==> config.mk <==
export PLATFORM = ihp-sg13g2
export DESIGN_NAME = ps2_kbmat
export DESIGN_NICKNAME = d
export VERILOG_FILES = /design/src/rtl/ps2_kbmat.sv
export SDC_FILE = /design/constraint.sdc
export NUM_CORES = 1
export LEC_CHECK = 0
export ABC_AREA = 0
export BUFFER_PORTS_ARGS = -buffer_cell sg13g2_buf_4
export CORE_ASPECT_RATIO = 1.75
export CORE_MARGIN = 25
export CORE_UTILIZATION = 41
export DETAILED_ROUTE_END_ITERATION = 10
export PLACE_DENSITY_LB_ADDON = 0.05
export SLEW_MARGIN = 20
export SYNTH_ARGS = -nofsm -noshare
export SYNTH_HDL_FRONTEND = slang
export SYNTH_SLANG_ARGS = --single-unit
==> constraint.sdc <==
create_clock -name mck -period 2.8 [get_ports mck]
set_input_delay 0.42 -clock mck [delete_from_list [all_inputs] [get_ports mck]]
set_output_delay 0.42 -clock mck [all_outputs]
set_load 0.01 [all_outputs]
==> src/rtl/ps2_kbmat.sv <==
// ps2_kbmat: PS/2 keyboard (scan-code set 2) to 64-bit Z88 key matrix.
//   Deserialises PS/2 frames, decodes make/break/prefix sequences and keeps
//   one pressed bit per matrix position (bit 8*c+r, 1 = pressed).
// Ports:
//   mck      master clock (9.83 MHz)
//   res      synchronous active-high reset
//   ps2_clk  raw PS/2 clock pin (asynchronous)
//   ps2_dat  raw PS/2 data pin (asynchronous)
//   kbmat    key matrix, 1 = pressed
//   rx_byte  last good received byte
//   rx_valid one-cycle pulse when rx_byte updates
//   ps2_err  one-cycle pulse on start/parity/stop/timeout error
// Build option: define PS2_KBMAT_EXT_EN to decode E0-prefixed (arrow) keys;
//   otherwise E0 sequences are swallowed without touching kbmat.
//
// Receiver states:  state    | meaning
//                   R_IDLE   | waiting for start bit
//                   R_DATA   | shifting 8 data bits, LSB first
//                   R_PARITY | sampling odd-parity bit
//                   R_STOP   | sampling stop bit, commit or reject byte
// Decoder states:   D_BASE   | plain code = make
//                   D_BRK    | after F0, next code = break
//                   D_EXT    | after E0, extended make or F0
//                   D_EXTBRK | after E0 F0, extended break
//                   D_SKIP   | swallowing the rest of the Pause sequence
module ps2_kbmat #(
  parameter int FILT_LEN = 8,
  parameter int TIMEOUT  = 9830
) (
  input  logic        mck,
  input  logic        res,
  input  logic        ps2_clk,
  input  logic        ps2_dat,
  output logic [63:0] kbmat,
  output logic [7:0]  rx_byte,
  output logic        rx_valid,
  output logic        ps2_err
);
  localparam int CW = $clog2(FILT_LEN + 1);
  localparam int TW = $clog2(TIMEOUT + 1);

  typedef enum logic [1:0] {R_IDLE, R_DATA, R_PARITY, R_STOP} rx_state_t;
  typedef enum logic [2:0] {D_BASE, D_BRK, D_EXT, D_EXTBRK, D_SKIP} dec_state_t;

  logic [1:0]    clk_s, dat_s;
  logic          clk_f, dat_f, clk_fd;
  logic [CW-1:0] clk_cnt, dat_cnt;
  logic          fall;

  rx_state_t     rx_state, rx_next;
  logic [7:0]    shift;
  logic [2:0]    bit_cnt;
  logic          par_ok;
  logic [TW-1:0] tmo_cnt;
  logic          tmo_hit, frame_ok, frame_err;

  dec_state_t    dec_state, dec_next;
  logic [2:0]    skip_cnt;
  logic          skip_load, skip_dec;
  logic          do_set, do_clr, do_clr_all;
  logic [5:0]    bit_idx;
  logic [6:0]    base_lu, ext_lu;

  // Synchronisers and glitch filters; lines idle high.
  always_ff @(posedge mck) begin
    if (res) begin
      clk_s <= 2'b11; dat_s <= 2'b11;
      clk_f <= 1'b1;  dat_f <= 1'b1; clk_fd <= 1'b1;
      clk_cnt <= '0;  dat_cnt <= '0;
    end else begin
      clk_s  <= {clk_s[0], ps2_clk};
      dat_s  <= {dat_s[0], ps2_dat};
      clk_fd <= clk_f;
      if (clk_s[1] == clk_f) clk_cnt <= '0;
      else if (clk_cnt == CW'(FILT_LEN - 1)) begin clk_f <= clk_s[1]; clk_cnt <= '0; end
      else clk_cnt <= clk_cnt + CW'(1);
      if (dat_s[1] == dat_f) dat_cnt <= '0;
      else if (dat_cnt == CW'(FILT_LEN - 1)) begin dat_f <= dat_s[1]; dat_cnt <= '0; end
      else dat_cnt <= dat_cnt + CW'(1);
    end
  end

  assign fall    = clk_fd & ~clk_f;
  assign tmo_hit = (rx_state != R_IDLE) && !fall && (tmo_cnt == '0);

  always_comb begin
    rx_next   = rx_state;
    frame_ok  = 1'b0;
    frame_err = 1'b0;
    if (tmo_hit) begin
      rx_next   = R_IDLE;
      frame_err = 1'b1;
    end else if (fall) begin
      case (rx_state)
        R_IDLE:   if (!dat_f) rx_next = R_DATA; else frame_err = 1'b1;
        R_DATA:   if (bit_cnt == 3'd7) rx_next = R_PARITY;
        R_PARITY: rx_next = R_STOP;
        R_STOP: begin
          rx_next = R_IDLE;
          if (dat_f && par_ok) frame_ok = 1'b1;
          else frame_err = 1'b1;
        end
        default:  rx_next = R_IDLE;
      endcase
    end
  end

  always_ff @(posedge mck) begin
    if (res) begin
      rx_state <= R_IDLE;
      shift    <= '0;
      bit_cnt  <= '0;
      par_ok   <= 1'b0;
      tmo_cnt  <= '0;
      rx_byte  <= '0;
      rx_valid <= 1'b0;
      ps2_err  <= 1'b0;
    end else begin
      rx_state <= rx_next;
      rx_valid <= frame_ok;
      ps2_err  <= frame_err;
      if (frame_ok) rx_byte <= shift;
      // Down-counter reloaded on every edge; expiry means the host stalled.
      if (fall) tmo_cnt <= TW'(TIMEOUT - 1);
      else if (rx_state != R_IDLE && tmo_cnt != '0) tmo_cnt <= tmo_cnt - TW'(1);
      if (fall && rx_state == R_IDLE) bit_cnt <= '0;
      if (fall && rx_state == R_DATA) begin
        shift   <= {dat_f, shift[7:1]};
        bit_cnt <= bit_cnt + 3'd1;
      end
      if (fall && rx_state == R_PARITY) par_ok <= ^{shift, dat_f};
    end
  end

  // Keymap: {hit, matrix index}.
  always_comb begin
    case (rx_byte)
      8'h1C:   base_lu = {1'b1, 6'd36};
      8'h29:   base_lu = {1'b1, 6'd62};
      8'h12:   base_lu = {1'b1, 6'd54};
      8'h59:   base_lu = {1'b1, 6'd63};
      8'h66:   base_lu = {1'b1, 6'd7};
      8'h5A:   base_lu = {1'b1, 6'd6};
      default: base_lu = 7'd0;
    endcase
  end

`ifdef PS2_KBMAT_EXT_EN
  always_comb begin
    case (rx_byte)
      8'h75:   ext_lu = {1'b1, 6'd59};
      8'h72:   ext_lu = {1'b1, 6'd58};
      8'h6B:   ext_lu = {1'b1, 6'd57};
      8'h74:   ext_lu = {1'b1, 6'd56};
      default: ext_lu = 7'd0;
    endcase
  end
`else
  // The E0 states still run so the prefixed byte(s) get consumed, but
  // with no extended map they can never touch kbmat.
  assign ext_lu = 7'd0;
`endif

  always_comb begin
    dec_next   = dec_state;
    do_set     = 1'b0;
    do_clr     = 1'b0;
    do_clr_all = 1'b0;
    bit_idx    = base_lu[5:0];
    skip_load  = 1'b0;
    skip_dec   = 1'b0;
    if (rx_valid) begin
      case (dec_state)
        D_BASE: begin
          case (rx_byte)
            8'hF0:               dec_next = D_BRK;
            8'hE0:               dec_next = D_EXT;
            8'hE1:               begin dec_next = D_SKIP; skip_load = 1'b1; end
            8'hAA, 8'h00, 8'hFF: do_clr_all = 1'b1;
            8'hFA, 8'hFE, 8'hEE: ;
            default:             do_set = base_lu[6];
          endcase
        end
        D_BRK: begin
          do_clr   = base_lu[6];
          dec_next = D_BASE;
        end
        D_EXT: begin
          bit_idx = ext_lu[5:0];
          if (rx_byte == 8'hF0) dec_next = D_EXTBRK;
          else begin
            do_set   = ext_lu[6];
            dec_next = D_BASE;
          end
        end
        D_EXTBRK: begin
          bit_idx  = ext_lu[5:0];
          do_clr   = ext_lu[6];
          dec_next = D_BASE;
        end
        D_SKIP: begin
          skip_dec = 1'b1;
          if (skip_cnt == 3'd1) dec_next = D_BASE;
        end
        default: dec_next = D_BASE;
      endcase
    end
  end

  always_ff @(posedge mck) begin
    if (res) begin
      dec_state <= D_BASE;
      skip_cnt  <= '0;
      kbmat     <= '0;
    end else begin
      dec_state <= dec_next;
      if (skip_load) skip_cnt <= 3'd7;
      else if (skip_dec) skip_cnt <= skip_cnt - 3'd1;
      if (do_clr_all) kbmat <= '0;
      else if (do_set) kbmat[bit_idx] <= 1'b1;
      else if (do_clr) kbmat[bit_idx] <= 1'b0;
    end
  end
endmodule

==> results of run 1 <==
-- registers in the layout (all words and copies together) (netlist names), 2 cells and up --
register and cells:
skip_cnt 3, rx_state 2, dat_cnt 4, tmo_cnt 14, kbmat 7, clk_s 2, shift 8, dec_state 3
rx_byte 8, clk_cnt 4, dat_s 2, bit_cnt 3
-- power groups by stage --
stage	Clock [mW]	Combinational, mW	Sequential, mW
after floorplan	0	0.0489	1.28
after global placement	0	0.0406	1.28
after detailed placement	0	0.0407	1.28
after CTS	1.24	0.0408	1.27
after global routing	1.29	0.0553	1.27
final	1.22	0.0468	1.27
-- per-stage QoR --
stage	util	power, mW	cell area, um^2
after floorplan	-	1.329	7610
after global placement	0.4698	1.322	7501
after detailed placement	0.4698	1.322	7501
after CTS	0.5215	2.555	8326
after global routing	0.5215	2.612	8326
final	0.5215	2.533	8326
-- Yosys cell counts, types with 8 or more instances --
| library cell | count |
|---|---|
| nand4_1 | 8 |
| xnor2_1 | 11 |
| and4_1 | 8 |
| nand2_1 | 46 |
| buf_1 | 74 |
| nor2_1 | 30 |
| dfrbpq_1 | 66 |
| o21ai_1 | 24 |
| nor2b_1 | 13 |
| nor3_1 | 16 |
| and2_1 | 9 |
| a21oi_1 | 46 |
| nand3_1 | 22 |
| inv_1 | 16 |
-- area by class of cell --
type / instances / area, um^2 / share of cell area
clock buffers: 17 / 749.3 / 0.09000
clock inverters: 14 / 76.20 / 0.009152
inverters: 16 / 87.09 / 0.01046
multi-input cells: 291 / 2845 / 0.3417
flip-flops and latches: 66 / 3233 / 0.3883
tie cells: 123 / 892.7 / 0.1072
repair buffers: 41 / 442.7 / 0.05317
-- critical path, stage by stage, from the launching register on --
cell and delay (ns):
dfrbpq_1 0.25, buf_1 0.14, and2_1 0.11, and4_1 0.11, a221oi_1 0.35, nand4_1 0.19
o21ai_1 0.07
-- layer usage --
| layer | up-vias | global-route usage | wire [um] |
|---|---|---|---|
| Metal5 | - | 0 | 0 |
| Metal4 | 0 | 0 | 130 |
| Metal3 | 35 | 0.08453 | 5452 |
| Metal2 | 1310 | 0.1408 | 6892 |
| Metal1 | 1633 | - | - |
-- cell families (layout without fill, tap and decap cells) --
logic type      count (synthesis)  after routing  share of synthesized area
compound gates                 78             78                     0.1094
mux                             7              7                    0.01887
other cells                     2            123                   0.002156
flops                          66             66                     0.4803
xor+xnor                       18             18                    0.03881
buf+inv                        91             88                    0.09488
simple gates                  188            188                     0.2555
-- layout by cell type (no fill, tap or decap), drive strengths merged --
cell type / instances
a21o: 4
o21ai: 24
or2: 7
and4: 8
or3: 1
nand3: 22
and3: 4
nor4: 5
or4: 7
nand3b: 4
xor2: 7
a21oi: 46
nor3: 16
dfrbpq: 66
nand2: 46
tielo: 57
tiehi: 66
a221oi: 2
xnor2: 11
mux2: 7
a22oi: 2
nor2: 30
nor2b: 14
and2: 9
buf: 58
nand4: 8
nand2b: 7
inv: 30
-- worst paths after layout --
| check | slack (ns) | endpoint | from | cells past startpoint |
|---|---|---|---|---|
| worst max-delay path | 1.45 | kbmat[7] | rx_byte[3] | 6 |
| worst max register to register | 1.45 | kbmat[7] | rx_byte[3] | 6 |
| worst min-delay path | 0.28 | kbmat[0] | kbmat[0] | 1 |
| worst min register to register | 0.28 | kbmat[0] | kbmat[0] | 1 |
==> impl_metrics.json, run 1 <==
{
  "hpwl_mm": 9.908,
  "worstMarginPinSlew_ns": 0.3834,
  "drv_fanout": 1,
  "hold_path.class": "reg2reg",
  "grt-ovfl-total": 0,
  "peakVddDrop_mv": 3.477,
  "max_clock_freq_mhz": 743.0,
  "fin_setup_tns_ns": 0,
  "switchingPower_mw": 0.3898,
  "p_clk_frac": 0.480,
  "pwr-share-seq": 0.501,
  "antenna_found_initial": 0,
  "crit_path_end_kind": "flop",
  "cp-start-kind": "flop",
  "num_vias": 2978,
  "setup_viol": 0,
  "dr.first_iter.drc_count": 159,
  "swShare": 0.1539,
  "comb_power_share": 0.018,
  "hold_violations": 0,
  "wl_mm": 12.48,
  "grt_setup_unrepaired": "no",
  "via_per_inst": 5.243,
  "violations": "max-fanout violations",
  "area_growth_pct": 23.69,
  "dp.cells": 537,
  "internal_power_mw": 2.143,
  "holdWs_ns": 0.2777,
  "ys_seq_area_frac": 0.4803,
  "dr.pass1.iters": 4,
  "crit_required_ns": 2.97,
  "drtAntennaViolNets": 0,
  "tritoncts": "done",
  "io_buffers": 20,
  "drive_gt1_frac": 0.06866,
  "core-area_um2": 15970,
  "io_pins": 78,
  "drc": 0,
  "cap_viol_max_count": 0,
  "first_global_vias": 3048,
  "initial_core_util": 0.4216,
  "die_h_um": 219.5,
  "final_cells": 568,
  "synth_top_flop_cell": "dfrbpq_1",
  "fp.dieW_um": 146.9,
  "critPathArrivalTime_ns": 1.51,
  "tap_cells": 0,
  "grt_usage": 0.05473,
  "num_antenna_cells": 0,
  "cts.root.buffer_cell": "buf_8",
  "cts_sinks": 66,
  "synth.avg_cell_area_um2": 14.96,
  "syn_area_um2": 6731,
  "path_max_fanout": 8,
  "h-tree-depth": 4,
  "yosysTopAreaCell": "dfrbpq_1",
  "synth_top_area_share": 0.4803,
  "numCtsBuffers": 17,
  "synth_area_leaders": "dfrbpq_1, buf_1, a21oi_1",
  "status": "finished, violations left",
  "clock_latency_ns": 0.30,
  "dp_slack_ns": 1.396,
  "synth_seq_cells": 66,
  "post_cts_resized": 0,
  "finalCritPeriodShare": 0.4807,
  "grt_pass1_wl_mm": 19.37,
  "postLayoutSetupSlackWorst_ns": 1.454,
  "wl_per_cell_um": 21.96,
  "cts_hold_buf": 0,
  "place.gp.congestion": 0.5405,
  "cts_setup_buffers": 0,
  "yosysUniqueCellTypes": 31,
  "max_slew_margin": 0.8471,
  "clockBufferDepth": 2,
  "p_leak_nw": 516.3,
  "powerDensity_nw_per_um2": 304.2,
  "fp-row-count": 44,
  "min_period_ns": 1.346,
  "syn_inst": 450,
  "nFillCells": 929,
  "crit_type": "reg2reg",
  "clk_pin_slew_ns": 0.03,
  "fin_nets": 560,
  "die_area_um2": 32240,
  "worst_clock_skew_ns": 0.007149,
  "yosysWarningCount": 1,
  "grt_max_degree": 17,
  "timing.final.max_slew_violations": 0
}
Power figures use the tool's default switching activity.
==> inputs of run 2 (changes only) <==
==> constraint.sdc (replaced) <==
create_clock -name mck -period 1.2 [get_ports mck]
set_input_delay 0.18 -clock mck [delete_from_list [all_inputs] [get_ports mck]]
set_output_delay 0.18 -clock mck [all_outputs]
set_load 0.01 [all_outputs]
==> run 2 against run 1 <==
Net effect:
- the flow finishes with violations (max-fanout violations, negative setup slack)
- sequential share of layout area is 1.3 points lower
- routed wire length increased by 3.0%
- critical path type unchanged
- power up 130%
- critical endpoint is now tmo_cnt[10]
- register-to-register slack lost 1.5 ns
==> impl_metrics.json, run 2 (synthesis gave the netlist of run 1 again) <==
{
  "power_mw": 5.926,
  "grt-ovfl-total": 0,
  "dr.first_iter.drc_count": 128,
  "tap_cells": 0,
  "grt_pass1_wl_mm": 19.99,
  "area_growth_pct": 28.46,
  "crit_type": "reg2reg",
  "die_area_um2": 32240,
  "drive_gt1_frac": 0.1065,
  "worstHoldStart": "ps2_clk",
  "worst-r2r-cell-count": 6,
  "final_cells": 601,
  "fp.dieW_um": 146.9,
  "postLayoutSetupSlackWorst_ns": -0.05127,
  "cp-start-kind": "flop",
  "regToRegSetupSlack_ns": -0.05,
  "crit_required_ns": 1.37,
  "io_pins": 78,
  "wl_mm": 12.85,
  "initial_core_util": 0.4216,
  "via_per_inst": 5.128,
  "antenna_found_initial": 0,
  "dp.cells": 564,
  "drv_fanout": 1,
  "clock_latency_ns": 0.29,
  "layout_commonest_cell": "tiehi",
  "timing.final.max_slew_violations": 0,
  "max_clock_freq_mhz": 799.2,
  "clk_pin_slew_ns": 0.03,
  "numCtsBuffers": 17,
  "max_slew_margin": 0.9134,
  "io_buffers": 20,
  "worstMarginPinSlew_ns": 0.2172,
  "placed_area_um2": 7708,
  "p_leak_nw": 492.5,
  "hpwl_mm": 10.23,
  "slowest_delay_ns": 0.25,
  "timing.rr.end": "tmo_cnt[10]",
  "regToRegStartpoint": "tmo_cnt[3]",
  "finalCritPeriodShare": 1.043,
  "path_max_fanout": 4,
  "clockBufferDepth": 2,
  "dr.pass1.iters": 7,
  "cts_hold_buf": 0,
  "grt_max_degree": 17,
  "registers.top_by_ff_count": "tmo_cnt",
  "tritoncts": "done",
  "largest_reg_flops": 14,
  "postLayoutCellArea_um2": 8647,
  "path_cells": "or4_1, or4_1, buf_2, nor3_2, mux2_1, a21oi_2",
  "dp_slack_ns": -0.01535,
  "worst_clock_skew_ns": 0.004201,
  "die_h_um": 219.5,
  "wl_per_cell_um": 21.38,
  "num_antenna_cells": 0,
  "cap_viol_max_count": 0,
  "min_period_ns": 1.251,
  "critPathArrivalTime_ns": 1.42,
  "regArea_um2": 3242,
  "core-area_um2": 15970,
  "post-route-util": 0.5416,
  "place.gp.congestion": 0.5532,
  "fp-row-count": 44,
  "cts_sinks": 66,
  "powerDensity_nw_per_um2": 685.3,
  "multiInputGateArea_um2": 2898,
  "hold_path.class": "in2reg",
  "first_global_vias": 3135,
  "crit_top_cell": "or4_1",
  "crit_path_top_delay_cell": "or4_1",
  "grt_usage": 0.05628,
  "layout_common_cells": "tiehi, dfrbpq_1, tielo, nand2_1, a21oi_1",
  "whs_path_depth": 2,
  "drc": 0,
  "status": "finished, violations left",
  "drtAntennaViolNets": 0,
  "violations": "max-fanout violations, negative setup slack",
  "nFillCells": 946,
  "cts.root.buffer_cell": "buf_8",
  "num_vias": 3082,
  "setup_viol": 4,
  "crit_path_end_kind": "flop",
  "critical_path_buf_inv_count": 1,
  "worstHoldEndpoint": "clk_s[0]",
  "largestRegisters": "tmo_cnt: 14 flops, rx_byte: 8 flops, shift: 8 flops",
  "h-tree-depth": 4,
  "grt_setup_unrepaired": "yes",
  "fin_nets": 593,
  "hold_violations": 0,
  "peakVddDrop_mv": 8.484,
  "crit_family": "simple AND/OR/NAND/NOR gates"
}
==> run 2: changes by cell type in the layout (fill, tap and decap cells not counted), sizes merged <==
cell  delta
buf     +33
==> run 2: worst max-delay path by stage <==
stage | from | end | slack [ns] | cells past startpoint
floorplan | tmo_cnt[2] | tmo_cnt[12] | -0.02 | 6
global placement | tmo_cnt[3] | tmo_cnt[4] | 0.01 | 6
detailed placement | tmo_cnt[3] | tmo_cnt[4] | -0.02 | 6
CTS | tmo_cnt[3] | tmo_cnt[10] | -0.03 | 5
global route | tmo_cnt[3] | tmo_cnt[10] | -0.1 | 6
finish | tmo_cnt[3] | tmo_cnt[10] | -0.05 | 6
==> run 2: power breakdown <==
group          switching, mW  internal, mW  total (mW)
Clock                  0.820          2.03        2.85
Combinational         0.0977        0.0170       0.115
Sequential           0.00286          2.96        2.96
==> run 2: area by class of cell <==
cell class / instances / area share
Clock buffer: 17 / 0.08666
Clock inverter: 14 / 0.008812
Inverter: 16 / 0.01007
Multi-Input combinational cell: 291 / 0.3351
Sequential cell: 66 / 0.3749
Tie cell: 123 / 0.1032
Timing Repair Buffer: 74 / 0.08120
==> run 2: routing by layer <==
metal / global-route usage / wire, um / up-vias
Metal1: - / - / 1702
Metal2: 0.1453 / 7015 / 1329
Metal3: 0.08584 / 5566 / 51
Metal4: 0.0008549 / 267 / 0
Metal5: 0 / 0 / -
==> run 2: worst register-to-register path, stage delays in order (launching register included) <==
cell	delay, ns
dfrbpq_2	0.18
or4_1	0.21
or4_1	0.25
buf_2	0.11
nor3_2	0.11
mux2_1	0.20
a21oi_2	0.07
==> run 2: stage by stage <==
step	hold WS [ns]	TNS (ns)
global placement	0.2693	0
finish	0.06266	-0.1149
floorplan	0.2665	-0.02899
CTS	0.04946	-0.04870
detailed placement	0.2676	-0.03594
global route	0.04506	-0.8055
==> run 2: timing repair <==
action,CTS,global route
cloned,0,0
pin swaps,0,6
setup buffers,0,6
gates resized for setup,1,15
setup endpoints to repair,3,30
==> inputs of run 3 (changes only) <==
--- a/config.mk
+++ b/config.mk
@@ -7,11 +7,14 @@
 export LEC_CHECK = 0
 export ABC_AREA = 0
 export BUFFER_PORTS_ARGS = -buffer_cell sg13g2_buf_4
+export CAP_MARGIN = 20
 export CORE_ASPECT_RATIO = 1.75
 export CORE_MARGIN = 25
 export CORE_UTILIZATION = 41
+export CTS_BUF_LIST = sg13g2_buf_16
 export DETAILED_ROUTE_END_ITERATION = 10
 export PLACE_DENSITY_LB_ADDON = 0.05
+export REMOVE_ABC_BUFFERS = 1
 export SLEW_MARGIN = 20
 export SYNTH_ARGS = -nofsm -noshare
 export SYNTH_HDL_FRONTEND = slang
==> run 3 against run 2 <==
Net effect:
- the flow still finishes with violations (max-fanout violations, negative setup slack)
- clock-buffer cell count unchanged
- utilization increased by 0.65 points
- die area unchanged
- critical path depth is 1 lower
- non-clock buffer count is 11 higher
- critical endpoint is now tmo_cnt[12]
- largest power group unchanged
==> impl_metrics.json, run 3 (synthesis gave the netlist of run 1 again) <==
{
  "wl_metal4_um": 858,
  "clk_pin_slew_ns": 0.02,
  "core-area_um2": 15970,
  "crit_family": "simple AND/OR/NAND/NOR gates",
  "crit_top_cell": "or4_1",
  "wl_metal2_mm": 7.569,
  "critPathArrivalTime_ns": 1.31,
  "drive_gt1_frac": 0.09967,
  "h-tree-depth": 4,
  "wl_metal3_mm": 4.877,
  "postLayoutCellArea_um2": 8751,
  "via_per_inst": 5.186,
  "slowest_delay_ns": 0.27,
  "fin_nets": 604,
  "p_leak_nw": 490.5,
  "layout_commonest_cell": "tiehi",
  "grt-ovfl-total": 0,
  "place.gp.congestion": 0.5732,
  "dr.first_iter.drc_count": 175,
  "tap_cells": 0,
  "top_layer": "Metal4",
  "hold_violations": 0,
  "worst_clock_skew_ns": 0.009801,
  "io_buffers": 20,
  "drtAntennaViolNets": 0,
  "grt_pass1_wl_mm": 19.99,
  "initial_core_util": 0.4216,
  "largestRegisters": "tmo_cnt: 14 flops, rx_byte: 8 flops, shift: 8 flops",
  "tritoncts": "done",
  "registers.top_by_ff_count": "tmo_cnt",
  "placed_area_um2": 7816,
  "finalCritPeriodShare": 1.024,
  "dr.pass1.iters": 4,
  "first_global_vias": 2974,
  "min_period_ns": 1.229,
  "clockBufferDepth": 2,
  "max_clock_freq_mhz": 813.6,
  "grt_usage": 0.05752,
  "peakVddDrop_mv": 9.232,
  "crit_path_end_kind": "flop",
  "critical_path_buf_inv_count": 0,
  "largest_reg_flops": 14,
  "final_cells": 612,
  "fp-row-count": 44,
  "cp-start-kind": "flop",
  "max_slew_margin": 0.9180,
  "cts.root.buffer_cell": "buf_16",
  "grt_setup_unrepaired": "yes",
  "crit_required_ns": 1.28,
  "timing.final.max_slew_violations": 0,
  "clock_latency_ns": 0.22,
  "dp.cells": 579,
  "violations": "max-fanout violations, negative setup slack",
  "crit_path_top_delay_cell": "or4_1",
  "die_h_um": 219.5,
  "drc": 0,
  "wl_per_cell_um": 21.74,
  "layout_common_cells": "tiehi, dfrbpq_1, tielo, buf_1, nand2_1",
  "post-route-util": 0.5481,
  "grt_max_degree": 17,
  "num_antenna_cells": 0,
  "holdWs_ns": 0.1354,
  "status": "finished, violations left",
  "hpwl_mm": 10.82,
  "power_mw": 5.967,
  "die_area_um2": 32240,
  "area_growth_pct": 30.00,
  "fp.dieW_um": 146.9,
  "path_max_fanout": 5,
  "postLayoutSetupSlackWorst_ns": -0.02916,
  "io_pins": 78,
  "worstMarginPinSlew_ns": 0.2055,
  "crit_type": "reg2reg",
  "powerDensity_nw_per_um2": 681.9,
  "numCtsBuffers": 17,
  "antenna_found_initial": 0,
  "cts_sinks": 66,
  "num_vias": 3174,
  "hold_path.class": "in2reg",
  "path_cells": "or4_1, or4_1, or4_1, or4_1, a21oi_1",
  "cap_viol_max_count": 0,
  "setup_viol": 2,
  "wl_mm": 13.31,
  "drv_fanout": 1
}
[run 3: cell type report]
| class | instances | area (um^2) |
|---|---|---|
| fill | 921 | 7216 |
| multi-input combinational | 291 | 2899 |
| clock buffer | 17 | 771.1 |
| clock inverter | 14 | 76.20 |
| sequential | 66 | 3237 |
| inverter | 16 | 87.09 |
| timing repair buffer | 85 | 787.5 |
| tie | 123 | 892.7 |
[run 3: path summary, 6_finish.rpt]
kind	start	to	slack (ns)	depth (start not counted)
worst max-delay path	tmo_cnt[2]	tmo_cnt[12]	-0.03	5
worst min-delay path	res	shift[0]	0.14	2
worst max register to register	tmo_cnt[2]	tmo_cnt[12]	-0.03	5
worst min register to register	kbmat[0]	kbmat[0]	0.27	1
[run 3: timing repair]
| item | CTS | global route |
|---|---|---|
| setup buffers | 1 | 1 |
| hold buffers | 0 | 0 |
| resized for setup | 0 | 15 |
| endpoints found under the setup margin | 8 | 27 |
| pin swaps | 7 | 5 |
[run 3: worst register-to-register path, stage by stage, from the launching register on]
cell and delay, ns:
dfrbpq_1 0.17, or4_1 0.21, or4_1 0.27, or4_1 0.21
or4_1 0.17, a21oi_1 0.07
[run 3: report_power, final]
group	internal, mW	switching (mW)	total, mW
clock	2.07	0.811	2.89
combinational	0.0160	0.0988	0.115
sequential	2.96	0.00253	2.97
total	5.05	0.913	5.97
[run 3: routing by layer]
metal	vias up	GRT usage
Metal4	0	0
Metal3	96	0.07635
Metal1	1725	-
Metal2	1353	0.1643
Metal5	-	0
[run 3: metrics by stage]
stage / setup TNS [ns] / setup slack, ns
after floorplan: -0.2268 / -0.08771
after global placement: -0.04313 / -0.03610
after detailed placement: -0.05056 / -0.04421
after CTS: -0.1830 / -0.06121
after global routing: -0.7809 / -0.1052
final: -0.03543 / -0.02916
